$ cat config.mk
export PLATFORM = asap7
export DESIGN_NAME = vending_change_dispenser
export DESIGN_NICKNAME = d
export VERILOG_FILES = /design/src/rtl/vending_change_dispenser.sv
export SDC_FILE = /design/constraint.sdc
export NUM_CORES = 1
export LEC_CHECK = 0
export ABC_AREA = 1
export BUFFER_PORTS_ARGS = -buffer_cell BUFx4_ASAP7_75t_R
export CORE_MARGIN = 1
export CORE_UTILIZATION = 51
export CORNER = BC
export CTS_CLUSTER_DIAMETER = 15
export DETAILED_ROUTE_END_ITERATION = 7
export PLACE_DENSITY_LB_ADDON = 0.08
export SLEW_MARGIN = 20
export SYNTH_ARGS = -nofsm -noshare
export SYNTH_HDL_FRONTEND = slang
export SYNTH_SLANG_ARGS = --single-unit
$ cat constraint.sdc
# times in ps, capacitances in fF
create_clock -name I_CLK -period 240 [get_ports I_CLK]
set_clock_uncertainty 15 [all_clocks]
set_input_delay 36 -clock I_CLK [delete_from_list [all_inputs] [get_ports I_CLK]]
set_output_delay 36 -clock I_CLK [all_outputs]
set_load 2 [all_outputs]
$ cat src/rtl/vending_change_dispenser.sv
`default_nettype none
// ============================================================================
//  Module   : vending_change_dispenser
//  Purpose  : Greedy coin-change sequencer driving a 5-denomination hopper bank
//             over valid/ack, with per-denomination inventory and fault fallback.
//  Revision : 1.0 - initial release
// ============================================================================
module vending_change_dispenser #(
    parameter int INV_W       = 8,
    parameter int ACK_TIMEOUT = 255
) (
    input  logic             I_CLK,
    input  logic             I_RESET,
    input  logic             I_REQ,
    input  logic [15:0]      I_AMOUNT,
    input  logic             I_REFILL,
    input  logic [2:0]       I_REFILL_SEL,
    input  logic [INV_W-1:0] I_REFILL_CNT,
    input  logic             I_COIN_ACK,
    output logic             O_COIN_VALID,
    output logic [2:0]       O_COIN_SEL,
    output logic             O_BUSY,
    output logic             O_DONE,
    output logic             O_SHORT,
    output logic [15:0]      O_REMAIN,
    output logic [4:0]       O_INV_EMPTY
);

    localparam logic [1:0] c_S_IDLE   = 2'd0;
    localparam logic [1:0] c_S_SELECT = 2'd1;
    localparam logic [1:0] c_S_ISSUE  = 2'd2;
    localparam logic [1:0] c_S_FINISH = 2'd3;

    // Counter only has to reach ACK_TIMEOUT-1.
    localparam int              c_CNT_W    = (ACK_TIMEOUT > 1) ? $clog2(ACK_TIMEOUT) : 1;
    localparam logic [c_CNT_W-1:0] c_CNT_LAST = c_CNT_W'(ACK_TIMEOUT - 1);

    logic [1:0]         r_state;
    logic [1:0]         w_next_state;
    logic [INV_W-1:0]   r_inv [5];
    logic [15:0]        r_remain;
    logic [2:0]         r_sel;
    logic [c_CNT_W-1:0] r_cnt;
    logic               r_short;
    logic               w_found;
    logic [2:0]         w_pick;
    logic               w_ack_hit;
    logic               w_timeout;

    function automatic logic [15:0] f_value(input logic [2:0] d);
        case (d)
            3'd0:    f_value = 16'd100;
            3'd1:    f_value = 16'd25;
            3'd2:    f_value = 16'd10;
            3'd3:    f_value = 16'd5;
            default: f_value = 16'd1;
        endcase
    endfunction

    // Scan from smallest coin upward so the last hit is the largest usable coin.
    always_comb begin
        w_found = 1'b0;
        w_pick  = 3'd0;
        for (int d = 4; d >= 0; d--) begin
            if ((r_inv[d] != '0) && (f_value(3'(d)) <= r_remain)) begin
                w_found = 1'b1;
                w_pick  = 3'(d);
            end
        end
    end

    assign w_ack_hit = (r_state == c_S_ISSUE) && I_COIN_ACK;
    assign w_timeout = (r_state == c_S_ISSUE) && !I_COIN_ACK && (r_cnt == c_CNT_LAST);

    always_ff @(posedge I_CLK or posedge I_RESET) begin
        if (I_RESET) r_state <= c_S_IDLE;
        else         r_state <= w_next_state;
    end

    always_comb begin
        w_next_state = r_state;
        case (r_state)
            c_S_IDLE:   if (I_REQ) w_next_state = c_S_SELECT;
            c_S_SELECT: w_next_state = ((r_remain != 16'd0) && w_found) ? c_S_ISSUE : c_S_FINISH;
            c_S_ISSUE:  if (w_ack_hit || w_timeout) w_next_state = c_S_SELECT;
            default:    w_next_state = c_S_IDLE;
        endcase
    end

    always_ff @(posedge I_CLK or posedge I_RESET) begin
        if (I_RESET) begin
            r_remain <= 16'd0;
            r_sel    <= 3'd0;
            r_cnt    <= '0;
            r_short  <= 1'b0;
        end else begin
            case (r_state)
                c_S_IDLE: begin
                    if (I_REQ) begin
                        r_remain <= I_AMOUNT;
                        r_short  <= 1'b0;
                    end
                end
                c_S_SELECT: begin
                    if (r_remain == 16'd0) begin
                        r_short <= 1'b0;
                    end else if (w_found) begin
                        r_sel <= w_pick;
                        r_cnt <= '0;
                    end else begin
                        r_short <= 1'b1;
                    end
                end
                c_S_ISSUE: begin
                    if (w_ack_hit)       r_remain <= r_remain - f_value(r_sel);
                    else if (!w_timeout) r_cnt    <= r_cnt + 1'b1;
                end
                default: ;
            endcase
        end
    end

    // Refill has priority; decrement saturates in case a refill zeroed the hopper mid-coin.
    always_ff @(posedge I_CLK or posedge I_RESET) begin
        if (I_RESET) begin
            for (int d = 0; d < 5; d++) r_inv[d] <= '0;
        end else begin
            for (int d = 0; d < 5; d++) begin
                if (I_REFILL && (I_REFILL_SEL == 3'(d)))
                    r_inv[d] <= I_REFILL_CNT;
                else if (w_ack_hit && (r_sel == 3'(d)) && (r_inv[d] != '0))
                    r_inv[d] <= r_inv[d] - 1'b1;
                else if (w_timeout && (r_sel == 3'(d)))
                    r_inv[d] <= '0;
            end
        end
    end

    always_comb begin
        O_BUSY       = (r_state != c_S_IDLE);
        O_COIN_VALID = (r_state == c_S_ISSUE);
        O_DONE       = (r_state == c_S_FINISH);
        O_COIN_SEL   = r_sel;
        O_SHORT      = r_short;
        O_REMAIN     = r_remain;
        for (int d = 0; d < 5; d++) O_INV_EMPTY[d] = (r_inv[d] == '0);
    end

endmodule
`default_nettype wire

==> impl_results.md, run 1 <==
* GR Overflow Total at 0
* Slowest-stage cell, CP: DFFASRHQNx1
* Later-pin clock latency in the skew report at 49 ps
* CP endpoint kind: register
* Vias per std cell at 6.62
* Die W at 14.8 µm
* Detailed Routing Iterations Pass 1 at 5
* Synth Cell Area at 83.2 µm²
* Top post-synthesis cells by count: 80 x OAI21x1, 73 x INVx1, 70 x DFFASRHQNx1, 58 x NAND2x1, 39 x AO21x1
* Avg Inst Size Synth at 0.133 µm²
* Antenna-violating nets left at 0
* Critical Path RT at 259 ps
* Largest family of logic cells by synthesized area: compound AO/OA/AOI/OAI gates
* Hold crit path type: in2reg
* WP data arrival at 273 ps
* Clock buffer depth at 2
* First-pass GRT wire length at 3080 µm
* Cts bufs inserted at 9
* Synthesized flop and latch total at 70
* Failing checks: setup timing
* Layout Nets at 963
* Critical path launch point type: register
* Post-synthesis compound-gate area fraction at 0.287
* CP Cell Sequence: AND4x2 > NAND3x2 > NOR2x2 > NAND2x2 > BUFx3 > NAND2x1 > NAND2x1 > OAI21x1 > BUFx3 > NAND3x1 > BUFx6f > OAI21x1
* Seq/Total Area, Yosys at 0.319
* Final HPWL DP at 1480 µm
* Final Cycle Share at 1.06
* Worst Max-Slew Pin Slew at 87.6 ps
* F_max at 3940 MHz
* Worst Hold End: O_REMAIN[15]
* Yosys Warn Count at 1
* Post-synthesis simple-gate area fraction at 0.262
* CP Class: reg2reg
* I/O pins at 60
* Cells on worst reg2reg path at 12
* Ant. Diodes at 0
* CP max FO at 8
* Final Max Tran Viols at 0
* Worst hold margin at 1.61 ps
* Post-synthesis adder-cell area fraction at 0.00561
* Share of layout cells above drive strength 1 at 0.428
* GPL Wtd Cong at 0.591
* Hold Startpoint: I_AMOUNT[15]
* Starting Density at 0.514
* Port Buf Inserts at 59
* Async SR Flop Fraction at 1.00
* Status: complete, but fails checks
* Reg2Reg Setup Slack at -14 ps
* Fin. Hold Viols at 0
* Max VDD drop at 11.6 mV
* Area used by multi-input combinational logic at 52.2 µm²
* Die height at 14.8 µm
* Synth top area cells: DFFASRHQNx1 32%, OAI21x1 11%, NAND2x1 6.1%, AO21x1 4.1%, AOI22x1 4.0%
* Unrepaired setup endpoints after global routing: yes
* CTS clock-pin slew for the worst setup and hold paths at 19 ps
* Residual DRC count at 0
* Max cap viols at 0
* Ys flop type: DFFASRHQNx1
* Worst reg2reg path endpoint: r_cnt[6]
* Reg area at 26.5 µm²
* Root Driver: BUFx4
* Core Region at 162 µm²
* Initial DRC count at 181
* Final setup fails at 21
* Post-synth cell types at 44
* Max-slew headroom at 0.726
* Total number of vias at 6809
* Post-Syn Instances at 624
* Total Routing Usage GR at 0.111
* Xor and xnor area share after synthesis at 0.0528
* Slowest stage delay, CP at 45 ps
* DR WL/cell at 1.87 µm
* Final setup margin at -13.8 ps
* Worst hold stages at 4
* Final WL at 1920 µm
* Clock H-tree levels at 3
* Pin count of the biggest net entering global routing at 28
* Post-layout util at 0.704
* Num rows at 47
* Fillers at 858
* CTS tree: done
* Area growth syn-to-layout at 36.9%
* Pwr dens at 34900 nW/µm²
* Post-synth top area share at 0.319
* Vias in the first global route at 6535
* Post-synth top area cell: DFFASRHQNx1
* Total die area at 218 µm²
* R2r startpoint: r_inv[11]
* Fin crit period at 254 ps
* Most frequent cell after synthesis: OAI21x1
* Leakage power at 71.9 nW
* TritonCTS Sinks at 70
-- stage by stage --
| stage | TNS (ps) | setup WS [ps] | cells | area, µm² | power [W] |
|---|---|---|---|---|---|
| after floorplan | -99.9 | -9.04 | 693 | 86.2 | 0.00258 |
| final | -222 | -13.8 | 1029 | 114 | 0.00397 |
| after global routing | -403 | -20.8 | 1029 | 114 | 0.00410 |
| after global placement | -89.2 | -9.06 | 952 | 104 | 0.00333 |
| after detailed placement | -138 | -10.1 | 952 | 104 | 0.00336 |
| after CTS | -169 | -11.7 | 1011 | 111 | 0.00389 |
-- worst max-delay path: cells and delay by family, from the launching register on --
kind | cells | cell delay, ps
AO/OA/AOI/OAI | 2 | 30
AND/OR/NAND/NOR | 7 | 92
flip-flops | 1 | 45
buffers and inverters | 3 | 52
-- layout make-up --
class,count,share of cell area
Multi-Input combinational cell,450,0.458
Sequential cell,70,0.233
Timing Repair Buffer,248,0.206
Inverter,81,0.0333
Tie cell,70,0.0269
Tap cell,94,0.0241
Clock buffer,15,0.0170
Clock inverter,1,0.000768
-- flip-flops by register name, indices dropped and copies added, names as in the netlist --
register	cells
O_SHORT	1
r_state	2
O_REMAIN	16
r_inv	40
r_cnt	8
O_COIN_SEL	3
-- placed cells by master (no fill, tap or decap), types with 4 or more instances in the layout --
cell type,instances
AND2x2,19
AND3x1,25
AND3x4,5
AND4x1,8
AO21x1,39
AO22x1,8
AOI21x1,28
AOI22x1,23
BUFx2,18
BUFx3,156
BUFx4,63
BUFx6f,21
DFFASRHQNx1,70
INVx1,67
INVx2,11
NAND2x1,53
NAND2x2,15
NAND3x1,10
NAND3x2,5
NOR2x1,31
NOR2x2,16
OA21x2,26
OAI21x1,80
OR4x1,5
OR5x1,4
TIEHIx1,70
XNOR2x2,14
XOR2x2,9
-- power breakdown --
group	internal, W	switching [W]	total (W)	leakage [nW]
clock	0.000205	0.000164	0.000369	1.67
combinational	0.00140	0.00142	0.00283	62.4
sequential	0.000619	0.000155	0.000774	7.89
total	0.00222	0.00174	0.00397	71.9
-- logic make-up after synthesis --
kind of cell	Yosys count
other cells	1
xor+xnor	27
compound gates	210
fa+ha+maj	3
flops	70
buf+inv	104
simple gates	209
-- per-layer routing --
layer	track usage	wire (µm)
M4	0.0240	171
M2	0.241	670
M5	0.0323	52
M7	0	0
M3	0.242	1030
M6	0	0
-- worst max-delay path by stage --
stage / start / cells after the start / to
final: r_inv[11] / 12 / r_cnt[6]
after global routing: O_REMAIN[5] / 12 / r_cnt[6]
after CTS: O_COIN_SEL[1] / 11 / O_REMAIN[11]
after detailed placement: O_COIN_SEL[1] / 11 / O_REMAIN[11]
after global placement: O_REMAIN[4] / 11 / O_REMAIN[11]
after floorplan: r_inv[0] / 9 / r_cnt[1]
-- timing repair --
item                                   CTS  global route
setup buffers                           27            18
endpoints found under the hold margin   55             0
setup endpoints to repair               31            53
hold buffers                            16             0
gates cloned                             0             1
resized for setup                       24            20
pin swaps                               18            30
(Power assumes the default switching activity.)
==> run 2: changes to the inputs <==
--- a/config.mk
+++ b/config.mk
@@ -6,7 +6,7 @@
 export NUM_CORES = 1
 export LEC_CHECK = 0
 export ABC_AREA = 1
-export BUFFER_PORTS_ARGS = -buffer_cell BUFx4_ASAP7_75t_R
+export BUFFER_PORTS_ARGS = -buffer_cell BUFx2_ASAP7_75t_R
 export CORE_MARGIN = 1
 export CORE_UTILIZATION = 51
 export CORNER = BC
==> run 2 against run 1 <==
  * The flow still finishes with violations (setup timing)
  * Clock power shrank 8.4%
  * First-iteration DRC count is 51% lower
  * Count of clock-buffer cells in the layout shrank 3
  * Highest routed layer unchanged
  * Combinational power down 4%
  * Wire length fell by 0.57%
  * Core utilization fell by 1.6 points
  * Cell count is 0.39% lower
  * Largest cell class unchanged
==> impl_results.md, run 2 (synthesized netlist as in run 1, its figures left out) <==
* Critical Path RT at 260 ps
* F_max at 3950 MHz
* Share of layout cells above drive strength 1 at 0.421
* CP Class: reg2reg
* Vias in the first global route at 6468
* Worst Max-Slew Pin Slew at 78.4 ps
* Final setup margin at -13.2 ps
* M2 wire length at 679 µm
* TNS Setup at -196 ps
* Unrepaired setup endpoints after global routing: yes
* Clock H-tree levels at 3
* CP max FO at 7
* Slowest stage delay, CP at 45 ps
* WP data arrival at 273 ps
* GPL Wtd Cong at 0.577
* Total die area at 218 µm²
* Core Region at 162 µm²
* TritonCTS Sinks at 70
* Max reg flops at 40
* Final HPWL DP at 1460 µm
* Die W at 14.8 µm
* Top Family by Delay on Critical Path: compound AO/OA/AOI/OAI gates
* Final Cycle Share at 1.06
* Post-Place Cell Area at 102 µm²
* Fin crit period at 253 ps
* Total number of vias at 6812
* Total Routing Usage GR at 0.110
* Num rows at 47
* Commonest cells after routing, fill and taps aside: 143 x BUFx3, 84 x BUFx2, 80 x OAI21x1, 70 x DFFASRHQNx1, 70 x TIEHIx1
* Pin count of the biggest net entering global routing at 33
* Root Driver: BUFx4
* Hold crit path type: in2reg
* Most frequent CP cell: OAI21x1
* Leakage power at 67.9 nW
* Antenna-violating nets left at 0
* Clock buffer depth at 2
* First-pass GRT wire length at 3050 µm
* Starting Density at 0.514
* Crit path buffers/inverters at 3
* Initial DRC count at 89
* Residual DRC count at 0
* Design area at 111 µm²
* Later-pin clock latency in the skew report at 48 ps
* Final Max Tran Viols at 0
* CP Cell Sequence: BUFx6f > NAND2x2 > NOR2x2 > OAI21x1 > INVx3 > OAI21x1 > NOR2x1 > AOI21x1 > NAND3x1 > BUFx3 > OAI21x1 > AOI21x1 > OAI21x1
* Vias per std cell at 6.65
* DR WL/cell at 1.86 µm
* CTS clock-pin slew for the worst setup and hold paths at 18 ps
* Failing checks: setup timing
* Fillers at 836
* CTS tree: done
* Fin. Hold Viols at 0
* Critical path launch point type: register
* M4 wire length at 162 µm
* Most common cell after layout, fill and taps aside: BUFx3
* Port Buf Inserts at 59
* Max VDD drop at 8.91 mV
* Worst hold margin at 4.15 ps
* Slowest-stage cell, CP: DFFASRHQNx1
* Max-slew headroom at 0.755
* Max cap viols at 0
* Status: complete, but fails checks
* Ant. Diodes at 0
* Cts bufs inserted at 9
* Area growth syn-to-layout at 33.7%
* Pwr dens at 34600 nW/µm²
* Layout Nets at 959
* Most flop-heavy register: r_inv
* DR WL M3 at 1030 µm
* CP endpoint kind: register
* Detailed Routing Iterations Pass 1 at 4
* Die height at 14.8 µm
* GR Overflow Total at 0
* Final setup fails at 23
* I/O pins at 60
* Final WL at 1910 µm
## run 2: repair_timing
item                       CTS  global route
hold endpoints to repair    57             0
setup endpoints to repair   31            45
cloned                       1             1
setup buffers               18            11
hold buffers                31             0
resized for setup           30            14
pin swaps                   22            30
## run 2: metrics by stage
| stage | utilization | power [W] | setup WS [ps] | std cells |
|---|---|---|---|---|
| after detailed placement | 0.633 | 0.00330 | -8.12 | 947 |
| final | 0.688 | 0.00385 | -13.2 | 1025 |
| after CTS | 0.678 | 0.00379 | -10.3 | 1013 |
| after global routing | 0.688 | 0.00398 | -19.5 | 1025 |
| after global placement | 0.633 | 0.00327 | -6.23 | 947 |
| after floorplan | - | 0.00258 | -9.04 | 693 |
## run 2: path summary, 6_finish.rpt
check	start	to	slack [ps]	cells after the start
worst max-delay path	O_COIN_SEL[2]	O_REMAIN[13]	-13	13
min in group asynchronous	I_RESET	r_inv[32]	8	4
worst min-delay path	I_REFILL_CNT[2]	r_inv[18]	4	4
max in group asynchronous	I_RESET	O_REMAIN[11]	146	5
worst min register to register	r_inv[39]	r_inv[39]	24	1
worst max register to register	O_COIN_SEL[2]	O_REMAIN[13]	-13	13
## run 2: area by class of cell
cell class / instances / area (µm²) / area share
Clock buffer: 12 / 1.50 / 0.0135
Tie cell: 70 / 3.06 / 0.0275
Tap cell: 94 / 2.74 / 0.0246
Inverter: 81 / 3.78 / 0.0339
Clock inverter: 4 / 0.321 / 0.00288
Multi-Input combinational cell: 450 / 52.2 / 0.469
Sequential cell: 70 / 26.5 / 0.239
Timing Repair Buffer: 244 / 21.1 / 0.190
## run 2: routing by layer
metal,part of all wire,up-vias,global-route usage
M1,-,2643,-
M2,0.36,3774,0.246
M3,0.54,355,0.241
M4,0.085,40,0.0212
M5,0.019,0,0.0267
M6,0,0,0
M7,0,-,0
## run 2: report_power, final
| part | switching (W) | internal [W] |
|---|---|---|
| Sequential | 0.000163 | 0.000619 |
| Clock | 0.000173 | 0.000164 |
| Combinational | 0.00140 | 0.00133 |
| Total | 0.00174 | 0.00211 |
## run 2: tightest hold or removal path: stages
cell     delay [ps]
BUFx2            10
BUFx2            18
AOI21x1          10
OAI21x1           5
==> run 3: changes to the inputs <==
--- a/config.mk
+++ b/config.mk
@@ -12,6 +12,8 @@
 export CORNER = BC
 export CTS_CLUSTER_DIAMETER = 15
 export DETAILED_ROUTE_END_ITERATION = 7
+export GPL_TIMING_DRIVEN = 0
+export HOLD_SLACK_MARGIN = 6.0
 export PLACE_DENSITY_LB_ADDON = 0.08
 export SLEW_MARGIN = 20
 export SYNTH_ARGS = -nofsm -noshare
==> run 3 against run 2 <==
  * The flow still finishes with violations (setup timing)
  * Cell count is 2.2% lower
  * Fmax is 0.69% lower
  * Sequential cell count stayed put
  * Non-clock buffer count is 23 lower
  * Register-to-register slack worse by 2 ps
  * Largest cell class unchanged
  * Highest routed layer unchanged
==> impl_results.md, run 3 (synthesized netlist as in run 1, its figures left out) <==
* Worst reg2reg path endpoint: O_REMAIN[10]
* Post-Place Cell Area at 93.9 µm²
* GR Overflow Total at 0
* Final setup fails at 26
* Initial DRC count at 151
* Max VDD drop at 10.8 mV
* Hold Startpoint: I_REFILL_CNT[6]
* Clock H-tree levels at 3
* CTS tree: done
* Max cap viols at 0
* Combinational fraction of design power at 0.691
* Detailed Routing Iterations Pass 1 at 4
* Pwr dens at 34100 nW/µm²
* Pin count of the biggest net entering global routing at 28
* Most frequent CP cell: AOI21x1
* F_max at 3920 MHz
* Later-pin clock latency in the skew report at 49 ps
* Total die area at 218 µm²
* Cell depth of the worst setup path at 13
* TritonCTS Sinks at 70
* Cts bufs inserted at 9
* Worst Max-Slew Pin Slew at 77.2 ps
* Top Family by Delay on Critical Path: buffers and inverters
* Max-slew headroom at 0.759
* Final HPWL DP at 1350 µm
* CP Class: reg2reg
* Most common cell after layout, fill and taps aside: BUFx2
* Total power draw at 0.00374 W
* Final Max Tran Viols at 0
* Hold crit path type: in2reg
* Die W at 14.8 µm
* Cells on worst reg2reg path at 13
* Commonest cells after routing, fill and taps aside: 108 x BUFx2, 97 x BUFx3, 80 x OAI21x1, 70 x DFFASRHQNx1, 70 x TIEHIx1
* Port Buf Inserts at 58
* Fin. Hold Viols at 0
* Die height at 14.8 µm
* Unrepaired setup endpoints after global routing: yes
* Failing checks: setup timing
* GR Util M3 at 0.248
* Critical Path RT at 260 ps
* CTS clock-pin slew for the worst setup and hold paths at 19 ps
* Vias in the first global route at 6558
* Status: complete, but fails checks
* Ant. Diodes at 0
* Most flop-heavy register: r_inv
* Global routing's busiest layer: M3
* Vias per std cell at 6.75
* CP endpoint kind: register
* DR WL/cell at 1.93 µm
* Worst Hold End: r_inv[14]
* Reg power frac at 0.211
* Root Driver: BUFx4
* Reg2Reg Setup Slack at -15 ps
* Area growth syn-to-layout at 32.0%
* Clock buffer depth at 2
* Slowest stage delay, CP at 45 ps
* Critical path launch point type: register
* Slowest-stage cell, CP: DFFASRHQNx1
* CP max FO at 9
* Clock network fraction of total power at 0.098
* M2 Track Usage GR at 0.245
* I/O pins at 60
* Starting Density at 0.514
* Total number of vias at 6759
* Design area at 110 µm²
* Final Cycle Share at 1.06
* First-pass GRT wire length at 3130 µm
* Worst hold stages at 4
* Num rows at 47
* WP data arrival at 275 ps
* Grt M4 use at 0.0240
* Crit path buffers/inverters at 3
* Switching share of power at 0.462
* Total Routing Usage GR at 0.113
* Fin crit period at 255 ps
* Max reg flops at 40
* Residual DRC count at 0
* R2r startpoint: O_COIN_SEL[1]
* CP Cell Sequence: BUFx12 > XOR2x2 > AOI21x1 > BUFx6f > NOR2x2 > NOR2x2 > NAND3x2 > BUFx6f > AOI21x1 > NOR2x1 > NAND2x1 > AOI21x1 > OAI21x1
* Final setup margin at -15.0 ps
* Int Pwr at 0.00201 W
* Final WL at 1930 µm
* Worst hold margin at 7.87 ps
* NetSw at 0.00173 W
* Non-filler cells, final at 1002
* GPL Wtd Cong at 0.572
* Layout Nets at 936
* Fillers at 883
* Share of layout cells above drive strength 1 at 0.416
* Leakage power at 65.8 nW
* # placed instances at 847
* Antenna-violating nets left at 0
* Core Region at 162 µm²
## run 3: power groups by stage
stage	combinational (W)	clock [W]	sequential, W
floorplan	0.00177	0	0.000813
global placement	0.00200	0	0.000833
detailed placement	0.00203	0	0.000834
CTS	0.00251	0.000368	0.000784
global route	0.00268	0.000383	0.000798
finish	0.00259	0.000366	0.000788
## run 3: timing repair
action	in CTS	in global routing
resized for setup	34	13
setup buffers	70	28
hold endpoints to repair	63	1
cloned	1	0
hold buffers	42	1
endpoints found under the setup margin	72	52
pin swaps	53	36
## run 3: worst min-delay path, delay by kind of cell
kind | cells | cell delay, ps
compound gates | 2 | 17
buf+inv | 2 | 30
## run 3: area by class of cell
cell class	instances	area, µm²	share of cell area
multi-input cells	450	52.4	0.477
flip-flops and latches	70	26.5	0.242
repair buffers	201	17.1	0.156
inverters	81	3.83	0.0349
tie cells	70	3.06	0.0279
well taps	94	2.74	0.0250
plain buffers	20	2.13	0.0194
clock buffers	13	1.74	0.0158
clock inverters	3	0.262	0.00239
## run 3: per-layer routing
metal | wire length, µm | vias to the layer above | part of all wire
M4 | 163 | 42 | 0.084
M3 | 1040 | 355 | 0.54
M5 | 52 | 0 | 0.027
M2 | 670 | 3766 | 0.35
M7 | 0 | - | 0
M6 | 0 | 0 | 0
M1 | - | 2596 | -
## run 3: how the worst max path moves through the flow
stage / from / endpoint / slack (ps)
after floorplan: r_inv[0] / r_cnt[1] / -9
after global placement: O_REMAIN[8] / r_cnt[5] / -30
after detailed placement: O_REMAIN[8] / r_cnt[6] / -32
after CTS: O_COIN_SEL[1] / O_REMAIN[14] / -14
after global routing: O_COIN_SEL[2] / O_REMAIN[13] / -24
final: O_COIN_SEL[1] / O_REMAIN[10] / -15
## run 3: per-stage QoR
stage | setup slack [ps] | util | TNS (ps)
CTS | -14.0 | 0.662 | -250
floorplan | -9.04 | - | -99.9
global route | -23.9 | 0.679 | -442
finish | -15.0 | 0.679 | -233
detailed placement | -32.4 | 0.580 | -684
global placement | -29.7 | 0.576 | -578
